**config.mk**
```make
export PLATFORM = asap7
export DESIGN_NAME = dt_ridge
export DESIGN_NICKNAME = d
export VERILOG_FILES = /design/src/rtl/dt_ridge_pkg.sv /design/src/rtl/dt_ridge.sv
export SDC_FILE = /design/constraint.sdc
export NUM_CORES = 1
export LEC_CHECK = 0
export BUFFER_PORTS_ARGS = -buffer_cell BUFx2_ASAP7_75t_R
export CORE_UTILIZATION = 42
export CORNER = BC
export CTS_BUF_LIST = BUFx2_ASAP7_75t_R BUFx4_ASAP7_75t_R BUFx8_ASAP7_75t_R
export DETAILED_ROUTE_END_ITERATION = 6
export PLACE_DENSITY = 0.69
export REMOVE_ABC_BUFFERS = 1
export SYNTH_ARGS = -nofsm -noshare
export SYNTH_HDL_FRONTEND = slang
export SYNTH_SLANG_ARGS = --single-unit
```
**constraint.sdc**
```tcl
# times in ps, capacitances in fF
create_clock -name clk -period 420 [get_ports clk]
set_input_delay 84 -clock clk [delete_from_list [all_inputs] [get_ports clk]]
set_output_delay 84 -clock clk [all_outputs]
set_load 5 [all_outputs]
```
**src/rtl/dt_ridge_pkg.sv**
```systemverilog
// Shared encodings and geometry for the distance-map ridge scanner.
package dt_ridge_pkg;

  typedef enum logic [2:0] {
    IDLE,
    PIX,
    NBR,
    WRITE,
    FINISH
  } state_t;

  localparam int unsigned IMG_W   = 128;
  localparam int unsigned IMG_PIX = 16384;
  localparam int unsigned WORDS   = 1024;

  // N, W, E, S as 14-bit two's-complement offsets
  localparam logic [13:0] NBR_OFS [4] = '{14'h3F80, 14'h3FFF, 14'h0001, 14'h0080};

  function automatic logic [13:0] nbr_ofs(input logic [1:0] nb);
    return NBR_OFS[nb];
  endfunction

  function automatic logic is_interior(input logic [13:0] p);
    logic [6:0] r;
    logic [6:0] c;
    r = p[13:7];
    c = p[6:0];
    return (r != '0) && (r != 7'(IMG_W - 1)) && (c != '0) && (c != 7'(IMG_W - 1));
  endfunction

endpackage

```
**src/rtl/dt_ridge.sv**
```systemverilog
// Raster scan of the distance map marking ridge pixels into the packed skeleton RAM,
// with running maximum distance and ridge-pixel count.
module dt_ridge
  import dt_ridge_pkg::*;
(
  input  logic        clk,
  input  logic        reset,
  input  logic        start,
  output logic        done,
  output logic        map_rd,
  output logic [13:0] map_addr,
  input  logic [7:0]  map_di,
  output logic        skl_wr,
  output logic [9:0]  skl_addr,
  output logic [15:0] skl_do,
  output logic [7:0]  max_dist,
  output logic [13:0] ridge_cnt
);

  state_t      state, state_nx;
  logic [13:0] p;
  logic [1:0]  nb;
  logic [7:0]  center;
  logic        ok;
  logic [14:0] word_acc;

  logic interior, nz, ok_nx, word_end;
  logic pix_done, pix_bit, scan_go;

  assign interior = is_interior(p);
  assign nz       = (map_di != '0);
  assign ok_nx    = ok & (center >= map_di);
  assign word_end = (p[3:0] == 4'hF);

  assign done   = (state == FINISH);
  assign skl_wr = (state == WRITE);
  assign map_rd = (state == NBR) || ((state == PIX) && interior);

  always_ff @(posedge clk or negedge reset) begin
    if (!reset) state <= IDLE;
    else        state <= state_nx;
  end

  always_comb begin
    state_nx = state;
    pix_done = 1'b0;
    pix_bit  = 1'b0;
    scan_go  = 1'b0;
    case (state)
      IDLE, FINISH: begin
        if (start) begin
          state_nx = PIX;
          scan_go  = 1'b1;
        end
      end
      PIX: begin
        if (interior && nz) begin
          state_nx = NBR;
        end else begin
          pix_done = 1'b1;
          state_nx = word_end ? WRITE : PIX;
        end
      end
      NBR: begin
        if (nb == 2'd3) begin
          pix_done = 1'b1;
          pix_bit  = ok_nx;
          state_nx = word_end ? WRITE : PIX;
        end
      end
      WRITE:   state_nx = (skl_addr == 10'(WORDS - 1)) ? FINISH : PIX;
      default: state_nx = IDLE;
    endcase
  end

  // map_addr is loaded one cycle ahead so it is stable for the whole read cycle
  always_ff @(posedge clk or negedge reset) begin
    if (!reset) begin
      p         <= '0;
      nb        <= '0;
      center    <= '0;
      ok        <= 1'b0;
      word_acc  <= '0;
      map_addr  <= '0;
      skl_addr  <= '0;
      skl_do    <= '0;
      max_dist  <= '0;
      ridge_cnt <= '0;
    end else begin
      if (scan_go) begin
        p         <= '0;
        nb        <= '0;
        ok        <= 1'b0;
        word_acc  <= '0;
        map_addr  <= '0;
        max_dist  <= '0;
        ridge_cnt <= '0;
      end
      if ((state == PIX) && interior && nz) begin
        center   <= map_di;
        ok       <= 1'b1;
        nb       <= '0;
        map_addr <= p + nbr_ofs(2'd0);
        if (map_di > max_dist) max_dist <= map_di;
      end
      if (state == NBR) begin
        ok <= ok_nx;
        nb <= nb + 2'd1;
        if (nb != 2'd3) map_addr <= p + nbr_ofs(nb + 2'd1);
      end
      if (pix_done) begin
        word_acc  <= {word_acc[13:0], pix_bit};
        p         <= p + 14'd1;
        map_addr  <= p + 14'd1;
        ridge_cnt <= ridge_cnt + 14'(pix_bit);
        if (word_end) begin
          skl_do   <= {word_acc, pix_bit};
          skl_addr <= p[13:4];
        end
      end
    end
  end

endmodule

```
==> results.cfg, run 1 <==
[drt]
wire_per_inst_um = 2.04
routed_wl_um = 2000
firstDrtPassIters = 4
drc = 0
via_count = 7001
drtIter0Drc = 132
drtAntennaViolNets = 0
routed_via_density = 7.13

[critical_path]
startpoint_type = register
worstSetupEndpoint = map_rd
slowest_stage = DFFASRHQNx1
r2r-end = map_addr[12]$_DFF_PN0_
reg2reg_slack_ps = 84
crit_family = simple AND/OR/NAND/NOR gates
cp.depth = 7
cp.required_ps = 336
cp_cell_sequence = OR4x1, BUFx3, NOR2x1, OR3x1, NOR2x1, OR2x2, BUFx2
cp-end-kind = output pin
cp_max_fo = 14
worstSetupStartpoint = p[2]$_DFFE_PN0P_
r2r-start = nb[0]$_DFFE_PN0P_
cpMostUsedCell = NOR2x1
critPathBufInv = 2
cpPeakStageDelay_ps = 78
worst-endpoint-arrival_ps = 299
reg2reg_depth = 11
crit_type = reg -> out

[die]
core_um2 = 229
die_w_um = 17.2
die-area_um2 = 296
start_util_pct = 42.4
rows = 56
die_h_um = 17.2
io_pins = 76

[sta]
slew_headroom_pct = 65.7
rsz0062_at_grt = false
finalCriticalPeriod_ps = 383
period_share_pct = 91.3
fmax_mhz = 2610
tightest_slew_ps = 110
finalMaxSlewViolations = 0
fin_setup_tns_ps = 0
clock-skew-final_ps = 5.47
hold_violations = 0
setup_viol = 0

[layout]
area_growth_pct = 12.9
drive_gt1_share_pct = 29.8
regArea_um2 = 39.8
nets = 877
multi_input_area_um2 = 49.2
final_util_pct = 47.8
num-fill-cells = 1215
stdcell_area_um2 = 110
n_antenna_cell = 0

[grt]
overflow = 0
grt_pass1_vias = 6185
grt_start_max_net_pins = 46
grt_pass1_wl_um = 3170
grt_use_total_pct = 8.14

[hold_path]
hold_path_class = reg -> reg

[cts]
clock-sinks = 105
postCtsSetupBuffers = 0
cts_tree = done
cts_root_buffer = BUFx4
ctsResizeCount = 0
cts_hold_buf = 0
cts_buffer_depth = 2
htree_levels = 3
clkLatencyLatePin_ps = 53
cts_buffers = 9
clk_pin_slew_ps = 25

[yosys]
synth_flop_cell = DFFASRHQNx1
synth_top_area_cell = DFFASRHQNx1
syn_inst = 716
yosysWarnings = 1
synth_async_sr_flop_share_pct = 100
synth-seq-area-share_pct = 40.9
synth_area_leaders = DFFASRHQNx1 (41%), AO21x1 (6.4%), OA21x2 (4.7%), OAI21x1 (4.1%), OR3x1 (3.9%)
netlist.area_leader.share_pct = 40.9
synthesis.area_um2 = 97.2
syn_avg_cell_area_um2 = 0.136
synth_cell_types = 45
ys_ff_latch = 105

[place]
place.gp.congestion = 0.571
portBuffers = 75
placed_cell_area_um2 = 107
hpwl_um = 1420

[pwr]
leakagePower_nw = 57.4
ir_drop_v = 0.00703
p_per_area_mw_per_mm2 = 17400

[job]
drv_cap = 0

[run_status]
status = finished, final reports clean
## metal layers
metal | GRT usage (%) | part of all wire [%] | wire [um] | up-vias
M3 | 16.0 | 49 | 987 | 391
M1 | - | - | - | 2620
M6 | 0 | 0 | 0 | 0
M2 | 20.4 | 40 | 805 | 3931
M4 | 1.69 | 7.9 | 157 | 59
M7 | 0 | 0 | 0 | -
M5 | 1.77 | 2.5 | 49 | 0
## layout by cell type (no fill, tap or decap), drive strengths merged, types with 30 or more instances in the layout
master / count
AND3: 30
AO21: 71
BUF: 97
DFFASRHQN: 105
INV: 85
NAND2: 41
NOR2: 38
OA21: 45
OAI21: 34
OR3: 44
TIEHI: 105
## sequential cells by signal (all words and copies together), names as in the netlist
signal,flops
center,8
max_dist,8
ridge_cnt,14
map_addr,14
state,3
skl_do,16
word_acc,15
ok,1
p,14
nb,2
skl_addr,10
## per-stage QoR
stage          hold WS (ps)  power, mW  std cells  worst slack (ps)
6_report               41.2       1.91        982              36.6
5_1_grt                41.4       1.99        982              25.5
4_1_cts                40.0       1.92        982              36.4
3_5_place_dp           41.4       1.70        966              90.8
3_3_place_gp           41.3       1.69        966              93.8
2_1_floorplan          37.9       1.51        767              58.9
## worst min-delay path by stage
stage                             start                       end  slack [ps]  depth (start not counted)
2_1_floorplan            ok$_DFFE_PN0P_            ok$_DFFE_PN0P_          38                          1
3_3_place_gp             ok$_DFFE_PN0P_            ok$_DFFE_PN0P_          41                          1
3_5_place_dp   word_acc[10]$_DFFE_PN0P_  word_acc[11]$_DFFE_PN0P_          41                          1
4_1_cts         word_acc[5]$_DFFE_PN0P_   word_acc[6]$_DFFE_PN0P_          40                          1
5_1_grt         word_acc[5]$_DFFE_PN0P_   word_acc[6]$_DFFE_PN0P_          41                          1
6_report        word_acc[1]$_DFFE_PN0P_   word_acc[2]$_DFFE_PN0P_          41                          1
## cells by family (layout without fill, tap and decap cells)
group,count (synthesis),after routing,synth area share [%]
compound gates,208,208,23.2
flops,105,105,40.9
simple gates,237,237,22.5
fa+ha+maj,2,2,0.345
buf+inv,136,186,8.43
xor+xnor,27,27,4.50
other cells,1,105,0.0450
## synth_stat cells (all sizes together), types with 8 or more instances
| cell type | instances |
|---|---|
| DFFASRHQN | 105 |
| NAND2 | 41 |
| OR4 | 17 |
| BUF | 53 |
| AND2 | 26 |
| OAI21 | 34 |
| AND3 | 30 |
| OA211 | 23 |
| NOR2 | 38 |
| AO21 | 71 |
| OR3 | 44 |
| OA21 | 45 |
| XNOR2 | 23 |
| OR2 | 23 |
| AND4 | 8 |
| INV | 83 |
## worst reg2reg max path, stage by stage (launching register included)
cell	delay (ps)
DFFASRHQNx1	42
BUFx3	23
NAND2x1	25
INVx1	26
FAx1	34
OR4x1	36
OR4x1	27
OA211x2	32
NAND2x1	14
AO33x2	26
XNOR2x1	17
AO211x2	23
## layout make-up
class                           instances  area share [%]
Inverter                               83            3.31
Multi-Input combinational cell        474            44.8
Sequential cell                       105            36.3
Timing Repair Buffer                   87            6.05
Clock inverter                          6            1.38
Tap cell                              112            2.98
Clock buffer                           10           0.997
Tie cell                              105            4.19
## power by group
group,internal (mW),switching [mW],total (mW)
clock,0.0766,0.145,0.222
sequential,0.357,0.0948,0.452
combinational,0.588,0.652,1.24
Power figures use the tool's default switching activity.
==> run 2: changes to the inputs <==
Settings changed: REMOVE_ABC_BUFFERS 1 to unset.
==> run 2 against run 1 <==
Compared with the run above:
- clock skew fell by 0.57 ps
- critical path depth fell by 1
- highest routed layer unchanged
- hold slack got worse by 0.88 ps
- total power rose by 3.4%
- cell area fell by 0.27%
==> results.cfg, run 2 (same netlist as run 1, synthesis figures left out) <==
[run_status]
status = finished, final reports clean

[drt]
dr_wl_m3_um = 1010
m4WireLength_um = 157
wire_per_inst_um = 2.03
wl_m2_um = 778
via_count = 6966
drc = 0
routed_via_density = 7.09
routed_wl_um = 2000
drtAntennaViolNets = 0
drtIter0Drc = 179
firstDrtPassIters = 4

[cts]
cts_tree = done
cts_root_buffer = BUFx4
clock-sinks = 105
clkLatencyLatePin_ps = 53
cts_hold_buf = 0
postCtsSetupBuffers = 0
clk_pin_slew_ps = 24
cts_buffers = 9
cts_buffer_depth = 2
ctsResizeCount = 0
htree_levels = 3

[layout]
final_util_pct = 47.7
num-fill-cells = 1237
nets = 878
largest_reg_flops = 16
n_antenna_cell = 0
area_growth_pct = 12.6
regMostFlops = skl_do
layout_common_cells = DFFASRHQNx1 (105), TIEHIx1 (105), INVx1 (83)
multi_input_area_um2 = 49.2
regArea_um2 = 39.8
reg.largest.list = skl_do x16, word_acc x15
drive_gt1_share_pct = 29.9

[pwr]
power_mw = 1.98
leakagePower_nw = 57.3
ir_drop_v = 0.00760
p_per_area_mw_per_mm2 = 18100

[critical_path]
reg2reg_slack_ps = 84
r2r-start = nb[0]$_DFFE_PN0P_
cp-end-kind = output pin
slowest_stage = DFFASRHQNx1
crit_family = simple AND/OR/NAND/NOR gates
startpoint_type = register
crit_type = reg -> out
worst-endpoint-arrival_ps = 292
cpPeakStageDelay_ps = 77
critPathBufInv = 1
cp_cell_sequence = AND5x1, AO32x1, OR3x1, NOR2x1, OR2x2, BUFx2
cp.required_ps = 336
worstSetupStartpoint = p[2]$_DFFE_PN0P_
cp_max_fo = 14

[die]
die-area_um2 = 296
die_h_um = 17.2
core_um2 = 229
die_w_um = 17.2
rows = 56
start_util_pct = 42.4
io_pins = 76

[sta]
clock-skew-final_ps = 4.90
finalCriticalPeriod_ps = 376
hold_violations = 0
fin_setup_tns_ps = 0
fmax_mhz = 2660
finalMaxSlewViolations = 0
slew_headroom_pct = 66.3
period_share_pct = 89.6
setup_viol = 0
tightest_slew_ps = 108
rsz0062_at_grt = false
timing.final.ws_setup_ps = 43.7

[grt]
grt_pass1_vias = 6253
grt_pass1_wl_um = 3150
overflow = 0
grt_start_max_net_pins = 46
grt_use_total_pct = 8.12

[hold_path]
hold_path_class = reg -> reg
hp-start = word_acc[6]$_DFFE_PN0P_

[place]
hpwl_um = 1400
dp_slack_ps = 89.4
portBuffers = 75
place.gp.congestion = 0.557

[job]
drv_cap = 0
## run 2: power breakdown
| group | switching [mW] | internal (mW) | total [mW] | leakage (nW) |
|---|---|---|---|---|
| clock | 0.145 | 0.0666 | 0.212 | 1.27 |
| sequential | 0.0849 | 0.359 | 0.444 | 10.8 |
| combinational | 0.698 | 0.625 | 1.32 | 45.2 |
## run 2: through the flow
| stage | hold slack, ps | std cells | area (um2) |
|---|---|---|---|
| floorplan | 37.8 | 820 | 102 |
| global route | 42.1 | 983 | 109 |
| detailed placement | 41.6 | 967 | 107 |
| global placement | 41.6 | 967 | 107 |
| finish | 40.3 | 983 | 109 |
| CTS | 40.5 | 983 | 109 |
## run 2: metal layers
layer	GRT usage, %	up-vias	share of wire [%]
M1	-	2622	-
M2	19.2	3927	39
M3	16.5	360	51
M4	1.70	57	7.9
M5	2.26	0	2.4
M6	0	0	0
M7	0	-	0
## run 2: layout make-up
| class | count | area share (%) |
|---|---|---|
| clock inverters | 7 | 1.25 |
| clock buffers | 9 | 0.839 |
| repair buffers | 88 | 6.09 |
| tie cells | 105 | 4.20 |
| multi-input cells | 474 | 45.0 |
| flip-flops and latches | 105 | 36.4 |
| well taps | 112 | 2.98 |
| inverters | 83 | 3.32 |
## run 2: final timing paths
kind / to / cells past startpoint
hold / removal: word_acc[7]$_DFFE_PN0P_ / 1
setup reg to reg: map_addr[12]$_DFF_PN0_ / 11
min in group asynchronous: p[10]$_DFFE_PN0P_ / 1
max in group asynchronous: skl_do[8]$_DFFE_PN0P_ / 2
hold reg to reg: word_acc[7]$_DFFE_PN0P_ / 1
setup / recovery: map_rd / 6
## run 2: worst reg2reg max path, stage by stage (launching register included)
cell	delay, ps
DFFASRHQNx1	42
BUFx3	23
NAND2x1	25
INVx1	27
FAx1	35
OR4x1	36
OR4x1	27
OA211x2	31
NAND2x1	14
AO33x2	26
XNOR2x1	16
AO211x2	23
==> run 3: changes to the inputs <==
Settings changed: RECOVER_POWER set to 25.
==> run 3 against run 2 <==
Compared with the run above:
- die area unchanged
- critical path type unchanged
- global-route usage is the same
- routed wire length up 0.30%
- clock skew barely moved
- highest routed layer unchanged
- core utilization barely moved
==> results.cfg, run 3 (same netlist as run 1, synthesis figures left out) <==
[run_status]
status = finished, final reports clean

[cts]
clock-sinks = 105
cts_buffers = 9
htree_levels = 3
cts_hold_buf = 0
clk_pin_slew_ps = 25
postCtsSetupBuffers = 0
clkLatencyLatePin_ps = 53
cts_root_buffer = BUFx4
ctsResizeCount = 0
cts_buffer_depth = 2
cts_tree = done

[drt]
m4WireLength_um = 157
drc = 0
drtAntennaViolNets = 0
routed_via_density = 7.14
drtIter0Drc = 158
wire_per_inst_um = 2.04
wl_m2_um = 778
firstDrtPassIters = 4
routed_wl_um = 2000
via_count = 7018
dr_wl_m3_um = 1020

[die]
die_h_um = 17.2
start_util_pct = 42.4
die_w_um = 17.2
rows = 56
core_um2 = 229
die-area_um2 = 296
io_pins = 76

[grt]
grt_use_total_pct = 8.12
grt_start_max_net_pins = 46
grt_pass1_vias = 6253
overflow = 0
grt_pass1_wl_um = 3150

[place]
placed_cell_area_um2 = 107
portBuffers = 75
hpwl_um = 1400
place.gp.congestion = 0.557

[critical_path]
crit_type = reg -> out
cp.required_ps = 336
cp_max_fo = 14
worst-endpoint-arrival_ps = 293
cp-end-kind = output pin
startpoint_type = register
reg2reg_depth = 11

[layout]
n_antenna_cell = 0
multi_input_area_um2 = 49.2
regMostFlops = skl_do
regArea_um2 = 39.8
area_growth_pct = 12.5
nets = 878
largest_reg_flops = 16
layout_common_cells = DFFASRHQNx1 (105), TIEHIx1 (105), INVx1 (83)
stdcell_area_um2 = 109
num-fill-cells = 1238
reg.largest.list = skl_do x16, word_acc x15
drive_gt1_share_pct = 29.9

[pwr]
p_clk_share_pct = 10.7
p_per_area_mw_per_mm2 = 18100
p_sw_mw = 0.930
pwr-share-seq_pct = 22.4
p_int_mw = 1.05
power_mw = 1.98
leakagePower_nw = 57.2
ir_drop_v = 0.00757
combPwrFrac_pct = 66.8
p_sw_share_pct = 46.9

[sta]
finalMaxSlewViolations = 0
period_share_pct = 89.7
hold_violations = 0
setup_viol = 0
holdWs_ps = 40.3
rsz0062_at_grt = false
fmax_mhz = 2650
fin_setup_tns_ps = 0
finalCriticalPeriod_ps = 377
slew_headroom_pct = 47.8
clock-skew-final_ps = 4.89
tightest_slew_ps = 167

[hold_path]
hold-path-cell-count = 1
hold_path_class = reg -> reg

[job]
drv_cap = 0
==> run 3: changes by cell type in the layout (fill, tap and decap cells not counted) <==
cell,previous run,this run
BUFx3,12,11
BUFx6f,1,0
BUFx2,75,77
==> run 3: area by class of cell <==
class                           count  share of cell area, %
Tie cell                          105                   4.20
Tap cell                          112                   2.99
Multi-Input combinational cell    474                   45.0
Timing Repair Buffer               88                   6.01
Inverter                           83                   3.32
Clock buffer                        9                  0.840
Sequential cell                   105                   36.4
Clock inverter                      7                   1.25
==> run 3: final timing paths <==
kind | from | endpoint | slack, ps
worst max-delay path | p[2]$_DFFE_PN0P_ | map_rd | 43
worst min-delay path | word_acc[5]$_DFFE_PN0P_ | word_acc[6]$_DFFE_PN0P_ | 40
min in group asynchronous | reset | p[10]$_DFFE_PN0P_ | 44
worst min register to register | word_acc[5]$_DFFE_PN0P_ | word_acc[6]$_DFFE_PN0P_ | 40
max in group asynchronous | reset | ridge_cnt[5]$_DFFE_PN0P_ | 264
worst max register to register | nb[0]$_DFFE_PN0P_ | map_addr[12]$_DFF_PN0_ | 83
==> run 3: power groups by stage <==
| stage | Sequential, mW | Combinational (mW) | Clock [mW] |
|---|---|---|---|
| 6_report | 0.444 | 1.32 | 0.212 |
| 5_1_grt | 0.450 | 1.37 | 0.226 |
| 4_1_cts | 0.444 | 1.32 | 0.216 |
| 3_5_place_dp | 0.452 | 1.32 | 0 |
| 3_3_place_gp | 0.451 | 1.32 | 0 |
| 2_1_floorplan | 0.422 | 1.24 | 0 |
==> run 3: metrics by stage <==
| step | instances | setup slack (ps) | utilization, % |
|---|---|---|---|
| 3_3_place_gp | 967 | 92.8 | 46.7 |
| 4_1_cts | 983 | 42.7 | 47.7 |
| 6_report | 983 | 43.1 | 47.7 |
| 2_1_floorplan | 820 | 115 | - |
| 5_1_grt | 983 | 33.1 | 47.7 |
| 3_5_place_dp | 967 | 89.4 | 46.7 |
==> run 3: routing by layer <==
layer	vias up	part of all wire, %	track usage, %
M5	0	2.4	2.26
M4	60	7.8	1.70
M1	2621	-	-
M7	-	0	0
M2	3949	39	19.2
M3	388	51	16.5
M6	0	0	0
==> run 3: worst max-delay path, cell delays in order, from the launching register on <==
cell         delay (ps)
DFFASRHQNx1          77
AND5x1               34
AO32x1               25
OR3x1                45
NOR2x1               18
OR2x2                19
BUFx2                19
